**src/rtl/alu_share_arbiter.sv**
```systemverilog
// Round-robin arbiter sharing one EX-stage ALU between the issue port (0) and the debug port (1).
// Requests are registered before driving the ALU; results are held until the consumer takes them.
module alu_share_arbiter #(
    parameter int DATA_W = 8,
    parameter int OP_W = 5,
    parameter logic [OP_W-1:0] OP_MAX = 5'h11,
    parameter logic [OP_W-1:0] OP_IDLE = 5'h1F
) (
    input  logic              clk,
    input  logic              rst_n,
    input  logic              req0_valid,
    output logic              req0_ready,
    input  logic [OP_W-1:0]   req0_opcode,
    input  logic [DATA_W-1:0] req0_a,
    input  logic [DATA_W-1:0] req0_b,
    input  logic              req1_valid,
    output logic              req1_ready,
    input  logic [OP_W-1:0]   req1_opcode,
    input  logic [DATA_W-1:0] req1_a,
    input  logic [DATA_W-1:0] req1_b,
    output logic [OP_W-1:0]   alu_opcode,
    output logic [DATA_W-1:0] alu_a,
    output logic [DATA_W-1:0] alu_b,
    input  logic [DATA_W-1:0] alu_result,
    input  logic              alu_carry,
    output logic              rsp_valid,
    input  logic              rsp_ready,
    output logic              rsp_id,
    output logic [DATA_W-1:0] rsp_data,
    output logic              rsp_carry,
    output logic              rsp_err,
    output logic              busy
);

    typedef enum logic [1:0] {IDLE, EXEC, RESP} state_t;

    state_t            state;
    logic              last_gnt;
    logic              can_accept;
    logic              accept;
    logic              gnt_id;
    logic [OP_W-1:0]   sel_op;
    logic [DATA_W-1:0] sel_a;
    logic [DATA_W-1:0] sel_b;

    // A new request can be taken in IDLE, or in RESP once the current response is consumed.
    // Ready is forced low while reset is asserted so nothing is seen as accepted.
    always_comb begin
        can_accept = rst_n && ((state == IDLE) || ((state == RESP) && rsp_ready));
        gnt_id     = (req0_valid && req1_valid) ? ~last_gnt : req1_valid;
        accept     = can_accept && (req0_valid || req1_valid);
        req0_ready = accept && !gnt_id;
        req1_ready = accept && gnt_id;
        sel_op     = gnt_id ? req1_opcode : req0_opcode;
        sel_a      = gnt_id ? req1_a : req0_a;
        sel_b      = gnt_id ? req1_b : req0_b;
    end

    always_ff @(posedge clk or negedge rst_n) begin
        if (!rst_n) begin
            state      <= IDLE;
            last_gnt   <= 1'b1;
            alu_opcode <= OP_IDLE;
            alu_a      <= '0;
            alu_b      <= '0;
            rsp_valid  <= 1'b0;
            rsp_id     <= 1'b0;
            rsp_data   <= '0;
            rsp_carry  <= 1'b0;
            rsp_err    <= 1'b0;
            busy       <= 1'b0;
        end else begin
            case (state)
                IDLE: begin
                    if (accept) begin
                        alu_opcode <= sel_op;
                        alu_a      <= sel_a;
                        alu_b      <= sel_b;
                        rsp_id     <= gnt_id;
                        last_gnt   <= gnt_id;
                        busy       <= 1'b1;
                        state      <= EXEC;
                    end
                end
                EXEC: begin
                    alu_opcode <= OP_IDLE;
                    rsp_valid  <= 1'b1;
                    state      <= RESP;
                    if (alu_opcode > OP_MAX) begin
                        rsp_data  <= '0;
                        rsp_carry <= 1'b0;
                        rsp_err   <= 1'b1;
                    end else begin
                        rsp_data  <= alu_result;
                        rsp_carry <= alu_carry;
                        rsp_err   <= 1'b0;
                    end
                end
                RESP: begin
                    // The old response retires here even when a new request is accepted
                    if (rsp_ready) begin
                        rsp_valid <= 1'b0;
                        if (accept) begin
                            alu_opcode <= sel_op;
                            alu_a      <= sel_a;
                            alu_b      <= sel_b;
                            rsp_id     <= gnt_id;
                            last_gnt   <= gnt_id;
                            state      <= EXEC;
                        end else begin
                            busy  <= 1'b0;
                            state <= IDLE;
                        end
                    end
                end
                default: begin
                    alu_opcode <= OP_IDLE;
                    rsp_valid  <= 1'b0;
                    busy       <= 1'b0;
                    state      <= IDLE;
                end
            endcase
        end
    end

endmodule

```
**config.mk**
```make
export PLATFORM = asap7
export DESIGN_NAME = alu_share_arbiter
export DESIGN_NICKNAME = d
export VERILOG_FILES = /design/src/rtl/alu_share_arbiter.sv
export SDC_FILE = /design/constraint.sdc
export NUM_CORES = 1
export LEC_CHECK = 0
export BUFFER_PORTS_ARGS = -buffer_cell BUFx2_ASAP7_75t_R
export CORE_ASPECT_RATIO = 1.2
export CORE_MARGIN = 1
export CORE_UTILIZATION = 48
export CORNER = TC
export CTS_CLUSTER_SIZE = 40
export DETAILED_ROUTE_END_ITERATION = 16
export PLACE_DENSITY = 0.85
export SETUP_SLACK_MARGIN = 30.0
export SYNTH_ARGS = -nofsm -noshare
export SYNTH_HDL_FRONTEND = slang
export SYNTH_SLANG_ARGS = --single-unit
```
**constraint.sdc**
```tcl
# times in ps, capacitances in fF
create_clock -name clk -period 311 [get_ports clk]
set_input_delay 62.2 -clock clk [delete_from_list [all_inputs] [get_ports clk]]
set_output_delay 62.2 -clock clk [all_outputs]
set_load 2 [all_outputs]
```
==> flow_summary.yaml, run 1 <==
critical_path:
  path_cells: "OA211x2, OA211x2, BUFx6f"
  path_class: "flip-flop to output port"
  critPathLaunchType: "flip-flop"
  worst-r2r-cell-count: 5
  cpPeakStageDelay_ps: 66
  worstPathArrival_ps: 223
  critPathRequiredTime_ps: 249
  critPathMostFrequentCell: "OA211x2"
  worst_path_max_delay_cell: "DFFASRHQNx1"
  reg2reg_to: "alu_opcode[0]"
  r2r_slack_ps: 56
  cp_max_fo: 2
  r2r-start: "state[0]"
  cp-end-kind: "output port"
floorplan:
  die_h_um: 9.855
  io_pins: 92
  core-area_um2: 48.99
  rows: 28
  die_width_um: 8.546
  start_util_pct: 50.39
  dieArea_um2: 84.22
clock_tree:
  h-tree-depth: 2
  clk_latency_ps: 51
  cts_tree: "done"
  cts_root_buf: "BUFx2"
  cts_sinks: 37
  cts_hold_buf: 0
  clockBufferDepth: 2
  cts.reportedPaths.clkPinSlew_ps: 32
  numCtsBuffers: 5
power:
  ir_drop_mv: 2.489
  pwr-share-seq_pct: 42.9
  power_per_cell_area_nw_per_um2: 12330
  p_sw_share_pct: 34.15
  clkPwrFrac_pct: 16.9
  comb_power_share_pct: 40.2
  p_switching_mw: 0.1474
  p_leak_nw: 22.29
  p_total_mw: 0.4315
  intPower_mw: 0.2842
detailed_routing:
  vias: 1993
  drc: 0
  drtIter0Drc: 20
  wire_per_inst_um: 1.660
  wl_um: 561
  ant_nets: 0
  vias_per_cell: 5.896
  firstDrtPassIters: 4
place:
  place_area_um2: 34.04
  hpwl_um: 453.2
  gp_congestion: 0.5357
  post-place-ws_ps: 37.68
  port_buffers: 91
  place_inst: 328
hold_path:
  hold_class: "input pin to flip-flop"
  holdPathEnd: "rsp_data[5]"
  min_from: "alu_result[5]"
  hold_depth: 2
final_layout:
  final_cell_mix: "BUFx2 (96), INVx1 (40), DFFASRHQNx1 (37), TIEHIx1 (37), AO222x2 (16)"
  drive_above_1_share_pct: 47.16
  nets: 338
  antenna_cells: 0
  layout.cells.non_filler: 338
  fillerInstances: 262
  areaGrowthSynthToFinish_pct: 41.82
  final_common_cell: "BUFx2"
  fin_util_pct: 71.46
  multi_input_area_um2: 7.961
  seq_area_um2: 14.03
  final_cell_area_um2: 35.01
global_route:
  grt-ovfl-total: 0
  grt_usage_pct: 8.520
  first_global_vias: 1996
  grt_pass1_wl_um: 881
  grt_max_degree: 38
timing:
  relSlewSlack_pct: 63.30
  finalSetupViolCount: 0
  hold_viol: 0
  worst_slack_ps: 25.94
  worstMarginPinSlew_ps: 117.4
  grt_setup_unrepaired: "yes"
  setup_tns_ps: 0
  clock_skew_ps: 4.564
  max_freq_mhz: 3508
  maxSlewViolCount: 0
  fin_crit_sh_pct: 91.66
  whs_ps: 24.20
  post-route-min-period_ps: 285.1
run:
  drv_cap: 0
yosys:
  syn_area_per_cell_um2: 0.1657
  ys_ff_latch: 37
  synth_cell_types: 17
  synth_area_um2: 24.68
  synth-seq-area-share_pct: 56.82
  yosys_warnings: 1
  synth_cells: 149
status:
  status: "completed"
repair_timing:
item | 4_1_cts | 5_1_grt
setup endpoints to repair | 2 | 2
pin swaps | 1 | 1
resized for setup | 3 | 0
setup buffers | 2 | 1
cells in the mapped netlist:
library cell	number	share of area (%)
BUFx6f	3	1.8
NAND2x1	2	0.71
INVx1	40	7.1
DFFASRHQNx1	37	57
BUFx2	5	1.5
AO22x1	9	4.8
OR2x2	1	0.35
AOI22x1	1	0.59
AO222x2	16	11
BUFx4f	1	0.47
OA211x2	8	3.8
NOR2x2	1	0.59
OAI21x1	2	0.95
TIEHIx1	1	0.18
AO21x1	5	1.8
AND3x1	6	2.1
AOI21x1	11	5.2
metal layers:
| metal | vias up | share of wire (%) | track usage (%) | wire [µm] |
|---|---|---|---|---|
| M1 | 748 | - | - | - |
| M2 | 1010 | 30 | 16.85 | 166 |
| M3 | 176 | 45 | 15.46 | 254 |
| M4 | 59 | 14 | 4.527 | 79 |
| M5 | 0 | 11 | 5.740 | 61 |
| M6 | 0 | 0 | 0 | 0 |
| M7 | - | 0 | 0 | 0 |
worst max-delay path: cells and delay by family, from the launching register on:
family,cells,cell delay [ps]
compound gates,2,86
buf+inv,1,20
flops,1,66
cell families (layout without fill, tap and decap cells):
group                  count (synthesis)  after routing  share of synthesized area [%]
AND/OR/NAND/NOR                       10             10                          3.780
buffers and inverters                 49            146                          10.81
AO/OA/AOI/OAI                         52             52                          28.41
other                                  1             37                         0.1772
flip-flops                            37             37                          56.82
cell type report:
type / instances / share of cell area (%)
Tie cell: 37 / 4.623
Clock buffer: 7 / 1.749
Inverter: 40 / 4.998
Multi-Input combinational cell: 62 / 22.74
Tap cell: 56 / 4.665
Timing Repair Buffer: 99 / 21.16
Sequential cell: 37 / 40.07
power by group through the flow:
| stage | Combinational, mW | Sequential [mW] | Clock [mW] |
|---|---|---|---|
| after floorplan | 0.108 | 0.188 | 0 |
| after global placement | 0.167 | 0.190 | 0 |
| after detailed placement | 0.169 | 0.191 | 0 |
| after CTS | 0.174 | 0.185 | 0.0733 |
| after global routing | 0.183 | 0.187 | 0.0766 |
| final | 0.173 | 0.185 | 0.0729 |
worst max path at each step:
stage / from / end / slack (ps) / cells after the start
final: state[0] / req0_ready / 26 / 3
after global routing: state[0] / req0_ready / 20 / 3
after CTS: state[0] / req0_ready / 25 / 3
after detailed placement: rst_n / alu_opcode[3] / 38 / 6
after global placement: rst_n / alu_opcode[2] / 43 / 6
after floorplan: state[0] / req1_ready / 47 / 5
sequential cells by signal (all words and copies together) (netlist names):
| register | count |
|---|---|
| alu_b | 8 |
| state | 2 |
| alu_a | 8 |
| rsp_id | 1 |
| busy | 1 |
| last_gnt | 1 |
| rsp_carry | 1 |
| rsp_err | 1 |
| alu_opcode | 5 |
| rsp_valid | 1 |
| rsp_data | 8 |
No activity file was read; power rests on OpenSTA's default activity.
==> run 2: changes to the inputs <==
==> constraint.sdc (replaced) <==
# times in ps, capacitances in fF
create_clock -name clk -period 311 [get_ports clk]
set_input_delay 62.2 -clock clk [delete_from_list [all_inputs] [get_ports clk]]
set_output_delay 62.2 -clock clk [all_outputs]
set_load 5 [all_outputs]
==> run 2 against run 1 <==
Effect of this change:
- combinational power increased by 27%
- critical path depth unchanged
- first-iteration DRC count increased to 3.0 times the previous value
- global-route usage about the same
- clock-buffer cell count unchanged
- clock power decreased by 1%
- power increased by 10%
- sequential power about the same
- critical path type unchanged
- largest power group is now combinational logic
==> flow_summary.yaml, run 2 (same netlist as run 1, synthesis figures left out) <==
critical_path:
  critPathRequiredTime_ps: 249
  path_cells: "OA211x2, OA211x2, BUFx6f"
  worst_path_max_delay_cell: "DFFASRHQNx1"
  critPathMostFrequentCell: "OA211x2"
  r2r-start: "state[0]"
  worstPathArrival_ps: 227
  path_class: "flip-flop to output port"
  critical_path_buf_inv_count: 1
  critPathLaunchType: "flip-flop"
  cp-startpoint: "state[0]"
  cp_max_fo: 2
  cp-end-kind: "output port"
  cpPeakStageDelay_ps: 66
  cp_top_family: "compound AO/OA/AOI/OAI gates"
timing:
  maxSlewViolCount: 0
  grt_setup_unrepaired: "yes"
  clock_skew_ps: 4.444
  hold_viol: 0
  finalSetupViolCount: 0
  post-route-min-period_ps: 288.7
  fin_crit_sh_pct: 92.84
  relSlewSlack_pct: 62.74
  max_freq_mhz: 3463
  whs_ps: 24.55
  worstMarginPinSlew_ps: 119.2
  setup_tns_ps: 0
  worst_slack_ps: 22.26
detailed_routing:
  m3_length_um: 261
  firstDrtPassIters: 4
  drtIter0Drc: 59
  drc: 0
  wl_um: 559
  vias: 2039
  wire_per_inst_um: 1.649
  dr_wl_m4_um: 80
  vias_per_cell: 6.015
  ant_nets: 0
  wl_m2_um: 162
final_layout:
  fillerInstances: 253
  drive_above_1_share_pct: 47.35
  final_cell_mix: "BUFx2 (95), INVx1 (40), DFFASRHQNx1 (37), TIEHIx1 (37), AO222x2 (16)"
  areaGrowthSynthToFinish_pct: 42.47
  layout.cells.non_filler: 339
  fin_util_pct: 71.79
  final_cell_area_um2: 35.17
  antenna_cells: 0
  nets: 339
  reg_top3: "alu_a: 8 flops, alu_b: 8 flops, rsp_data: 8 flops"
  final_common_cell: "BUFx2"
global_route:
  grt_max_degree: 38
  first_global_vias: 1945
  grt-ovfl-total: 0
  grt_usage_pct: 8.525
  grt_pass1_wl_um: 883
power:
  power_per_cell_area_nw_per_um2: 13530
  ir_drop_mv: 2.370
  p_total_mw: 0.4758
  p_leak_nw: 22.65
clock_tree:
  cts_tree: "done"
  cts.reportedPaths.clkPinSlew_ps: 32
  h-tree-depth: 2
  clk_latency_ps: 51
  clockBufferDepth: 2
  cts_root_buf: "BUFx2"
  numCtsBuffers: 5
  cts_sinks: 37
  cts_hold_buf: 0
place:
  place_area_um2: 34.04
  gp_congestion: 0.5167
  place_inst: 328
  hpwl_um: 449.8
  port_buffers: 91
  post-place-ws_ps: 37.58
floorplan:
  rows: 28
  dieArea_um2: 84.22
  io_pins: 92
  die_width_um: 8.546
  core-area_um2: 48.99
  die_h_um: 9.855
  start_util_pct: 50.39
hold_path:
  min_from: "alu_result[1]"
  hold_class: "input pin to flip-flop"
run:
  drv_cap: 0
status:
  status: "completed"
[run 2: changes by cell type in the layout (fill, tap and decap cells not counted)]
cell | previous run | this run
BUFx2 | 96 | 95
BUFx3 | 8 | 9
BUFx6f | 1 | 2
[run 2: worst register-to-register path, stage by stage (launching register included)]
cell and delay [ps]:
DFFASRHQNx1 66, OA211x2 46, OAI21x1 16, BUFx3 46, INVx1 46, AOI21x1 19
[run 2: layout make-up]
| class | count | area, µm² | share of cell area, % |
|---|---|---|---|
| timing repair buffer | 100 | 7.567 | 21.52 |
| multi-input combinational | 62 | 7.961 | 22.64 |
| tie | 37 | 1.618 | 4.602 |
| inverter | 40 | 1.750 | 4.975 |
| sequential | 37 | 14.03 | 39.88 |
| tap | 56 | 1.633 | 4.643 |
| clock buffer | 7 | 0.6124 | 1.741 |
[run 2: repair_timing]
action                     4_1_cts  5_1_grt
setup endpoints to repair        2        2
gates cloned                     0        0
gates resized for setup          4        3
setup buffers                    2        2
pin swaps                        1        0
[run 2: where the power goes]
part	internal, mW	leakage, nW	switching, mW
clock network	0.0303	0.648	0.0419
registers	0.169	6.24	0.0155
logic	0.0871	15.8	0.132
[run 2: final timing paths]
check / to / slack [ps] / cells past startpoint
worst max-delay path: req0_ready / 22 / 3
worst max register to register: alu_opcode[2] / 57 / 5
min in group asynchronous: state[1] / 37 / 2
worst min register to register: rsp_valid / 57 / 1
worst min-delay path: rsp_data[1] / 25 / 2
max in group asynchronous: last_gnt / 207 / 2
[run 2: per-layer routing]
metal	global-route usage, %	up-vias	share of wire, %
M1	-	750	-
M2	16.33	1039	29
M3	16.17	193	47
M4	4.733	57	14
M5	5.136	0	9.7
M6	0	0	0
M7	0	-	0
==> run 3: changes to the inputs <==
--- a/config.mk
+++ b/config.mk
@@ -5,14 +5,16 @@
 export SDC_FILE = /design/constraint.sdc
 export NUM_CORES = 1
 export LEC_CHECK = 0
+export ABC_AREA = 1
 export BUFFER_PORTS_ARGS = -buffer_cell BUFx2_ASAP7_75t_R
 export CORE_ASPECT_RATIO = 1.2
 export CORE_MARGIN = 1
-export CORE_UTILIZATION = 48
+export CORE_UTILIZATION = 52
 export CORNER = TC
+export CTS_BUF_LIST = BUFx8_ASAP7_75t_R
 export CTS_CLUSTER_SIZE = 40
 export DETAILED_ROUTE_END_ITERATION = 16
-export PLACE_DENSITY = 0.85
+export PLACE_DENSITY = 0.87
 export SETUP_SLACK_MARGIN = 30.0
 export SYNTH_ARGS = -nofsm -noshare
 export SYNTH_HDL_FRONTEND = slang
==> run 3 against run 2 <==
Effect of this change:
- critical path type unchanged
- cell count grew 29%
- largest power group unchanged
- global-route usage shrank 0.80 points
- sequential share of layout area shrank 6.8 points
- maximum frequency grew 3.8%
- flip-flop and latch count is the same
- area after synthesis grew 26%
==> flow_summary.yaml, run 3 <==
status:
  status: "completed"
global_route:
  first_global_vias: 2319
  grt_pass1_wl_um: 939
  grt_usage_pct: 7.728
  grt-ovfl-total: 0
  grt_max_degree: 38
floorplan:
  start_util_pct: 52.73
  die_h_um: 10.46
  io_pins: 92
  dieArea_um2: 94.58
  core-area_um2: 58.76
  die_width_um: 9.046
  rows: 31
yosys:
  ys_ff_latch: 37
  yosys_warnings: 1
  ys.flop_type: "DFFASRHQNx1"
  synth_most_common_cell: "INVx1"
  yosysTopAreaCellShare_pct: 45.27
  yosys-top-cells-count: "INVx1 (70), DFFASRHQNx1 (37), NOR2x1 (26)"
  synth_cell_types: 21
  async_reset_ff_share_pct: 100.0
  synth_cells: 239
  synth-seq-area-share_pct: 45.27
  syn_area_per_cell_um2: 0.1296
  synthTopCellsByArea: "DFFASRHQNx1 (45%), INVx1 (9.9%), AOI21x1 (8.7%)"
  yosysTopAreaCell: "DFFASRHQNx1"
  synth_area_um2: 30.98
clock_tree:
  clockBufferDepth: 2
  cts_root_buf: "BUFx8"
  numCtsBuffers: 5
  cts_hold_buf: 0
  clk_latency_ps: 47
  cts.reportedPaths.clkPinSlew_ps: 16
  cts_sinks: 37
  h-tree-depth: 2
  cts_tree: "done"
final_layout:
  antenna_cells: 0
  final_cell_mix: "BUFx2 (89), INVx1 (70), DFFASRHQNx1 (37), TIEHIx1 (37), NOR2x1 (26)"
  seq_area_um2: 14.03
  final_common_cell: "BUFx2"
  nets: 429
  drive_above_1_share_pct: 32.62
  fillerInstances: 339
  reg_top3: "alu_a: 8 flops, alu_b: 8 flops, rsp_data: 8 flops"
  multi_input_area_um2: 12.95
  areaGrowthSynthToFinish_pct: 36.89
timing:
  whs_ps: 31.62
  fin_crit_sh_pct: 89.42
  hold_viol: 0
  relSlewSlack_pct: 59.85
  setup_tns_ps: 0
  maxSlewViolCount: 0
  clock_skew_ps: 2.379
  post-route-min-period_ps: 278.1
  max_freq_mhz: 3596
  finalSetupViolCount: 0
  worstMarginPinSlew_ps: 128.5
  grt_setup_unrepaired: "yes"
detailed_routing:
  ant_nets: 0
  vias: 2274
  wl_um: 559
  wire_per_inst_um: 1.282
  drc: 0
  drtIter0Drc: 42
  firstDrtPassIters: 2
  vias_per_cell: 5.216
critical_path:
  worst-r2r-cell-count: 5
  critPathLaunchType: "flip-flop"
  path_class: "flip-flop to output port"
  worst_path_max_delay_cell: "DFFASRHQNx1"
  critPathRequiredTime_ps: 249
  cpPeakStageDelay_ps: 65
  cp_max_fo: 4
  path_cells: "NOR2x1, NOR2x2, AND3x4, BUFx3"
  worstPathArrival_ps: 216
  cp-end-kind: "output port"
power:
  power_per_cell_area_nw_per_um2: 17210
  p_leak_nw: 27.28
  ir_drop_mv: 4.462
run:
  drv_cap: 0
place:
  port_buffers: 91
  hpwl_um: 458.2
  gp_congestion: 0.5130
hold_path:
  hold_depth: 3
  hold_class: "input pin to flip-flop"
==> run 3: cell types whose count changed in the layout (fill, tap and decap cells not counted), sizes merged, moves of 8 or more <==
cell   delta
AO22      -9
AO222    -16
AOI21    +12
INV      +33
NAND2    +22
NOR2     +26
OA211     -8
OAI21    +20
OAI22     +9
==> run 3: cell families (layout without fill, tap and decap cells) <==
logic type | count (synthesis) | count (layout) | synth area share (%)
AO/OA/AOI/OAI | 59 | 59 | 23.44
buffers and inverters | 82 | 181 | 13.18
flip-flops | 37 | 37 | 45.27
other | 1 | 37 | 0.1412
AND/OR/NAND/NOR | 60 | 60 | 17.98
==> run 3: final timing paths <==
path | startpoint | end | slack [ps]
max in group asynchronous | rst_n | last_gnt | 198
min in group asynchronous | rst_n | state[1] | 47
max reg2reg | last_gnt | alu_opcode[4] | 51
max | state[1] | req0_ready | 33
min | alu_result[7] | rsp_data[7] | 32
min reg2reg | rsp_id | rsp_id | 57
==> run 3: power breakdown <==
| group | internal [mW] | switching (mW) | total [mW] |
|---|---|---|---|
| sequential | 0.211 | 0.0283 | 0.240 |
| clock | 0.0682 | 0.0492 | 0.117 |
| combinational | 0.130 | 0.243 | 0.373 |
==> run 3: worst max-delay path: cells and delay by family, from the launching register on <==
kind	cells	cell delay, ps
simple gates	3	77
flops	1	65
buf+inv	1	25
==> run 3: timing repair <==
action | 4_1_cts | 5_1_grt
setup buffers | 3 | 2
endpoints found under the setup margin | 2 | 2
resized for setup | 3 | 1
pin swaps | 3 | 3
endpoints found under the hold margin | 0 | 0
==> run 3: area by class of cell <==
type,count,area share [%]
inverter,71,7.356
tap,62,4.263
clock inverter,2,0.3781
multi-input combinational,119,30.53
sequential,37,33.07
tie,37,3.816
clock buffer,6,2.475
timing repair buffer,102,18.12
==> run 3: metal layers <==
| metal | wire length (µm) | global-route usage (%) | up-vias |
|---|---|---|---|
| M3 | 268 | 15.22 | 148 |
| M4 | 82 | 4.657 | 50 |
| M7 | 0 | 0 | - |
| M1 | - | - | 939 |
| M2 | 164 | 14.34 | 1137 |
| M5 | 42 | 4.002 | 0 |
| M6 | 0 | 0 | 0 |
==> run 3: stage by stage <==
| step | utilization [%] | setup WS (ps) | instance area [µm²] | power [mW] | instances |
|---|---|---|---|---|---|
| finish | 72.18 | 32.90 | 42.41 | 0.7300 | 436 |
| floorplan | - | 38.44 | 32.56 | 0.5176 | 275 |
| detailed placement | 69.13 | 39.60 | 40.62 | 0.6092 | 423 |
| global placement | 69.13 | 43.19 | 40.62 | 0.6054 | 423 |
| global route | 72.18 | 26.21 | 42.41 | 0.7574 | 436 |
| CTS | 71.71 | 28.77 | 42.14 | 0.7319 | 434 |
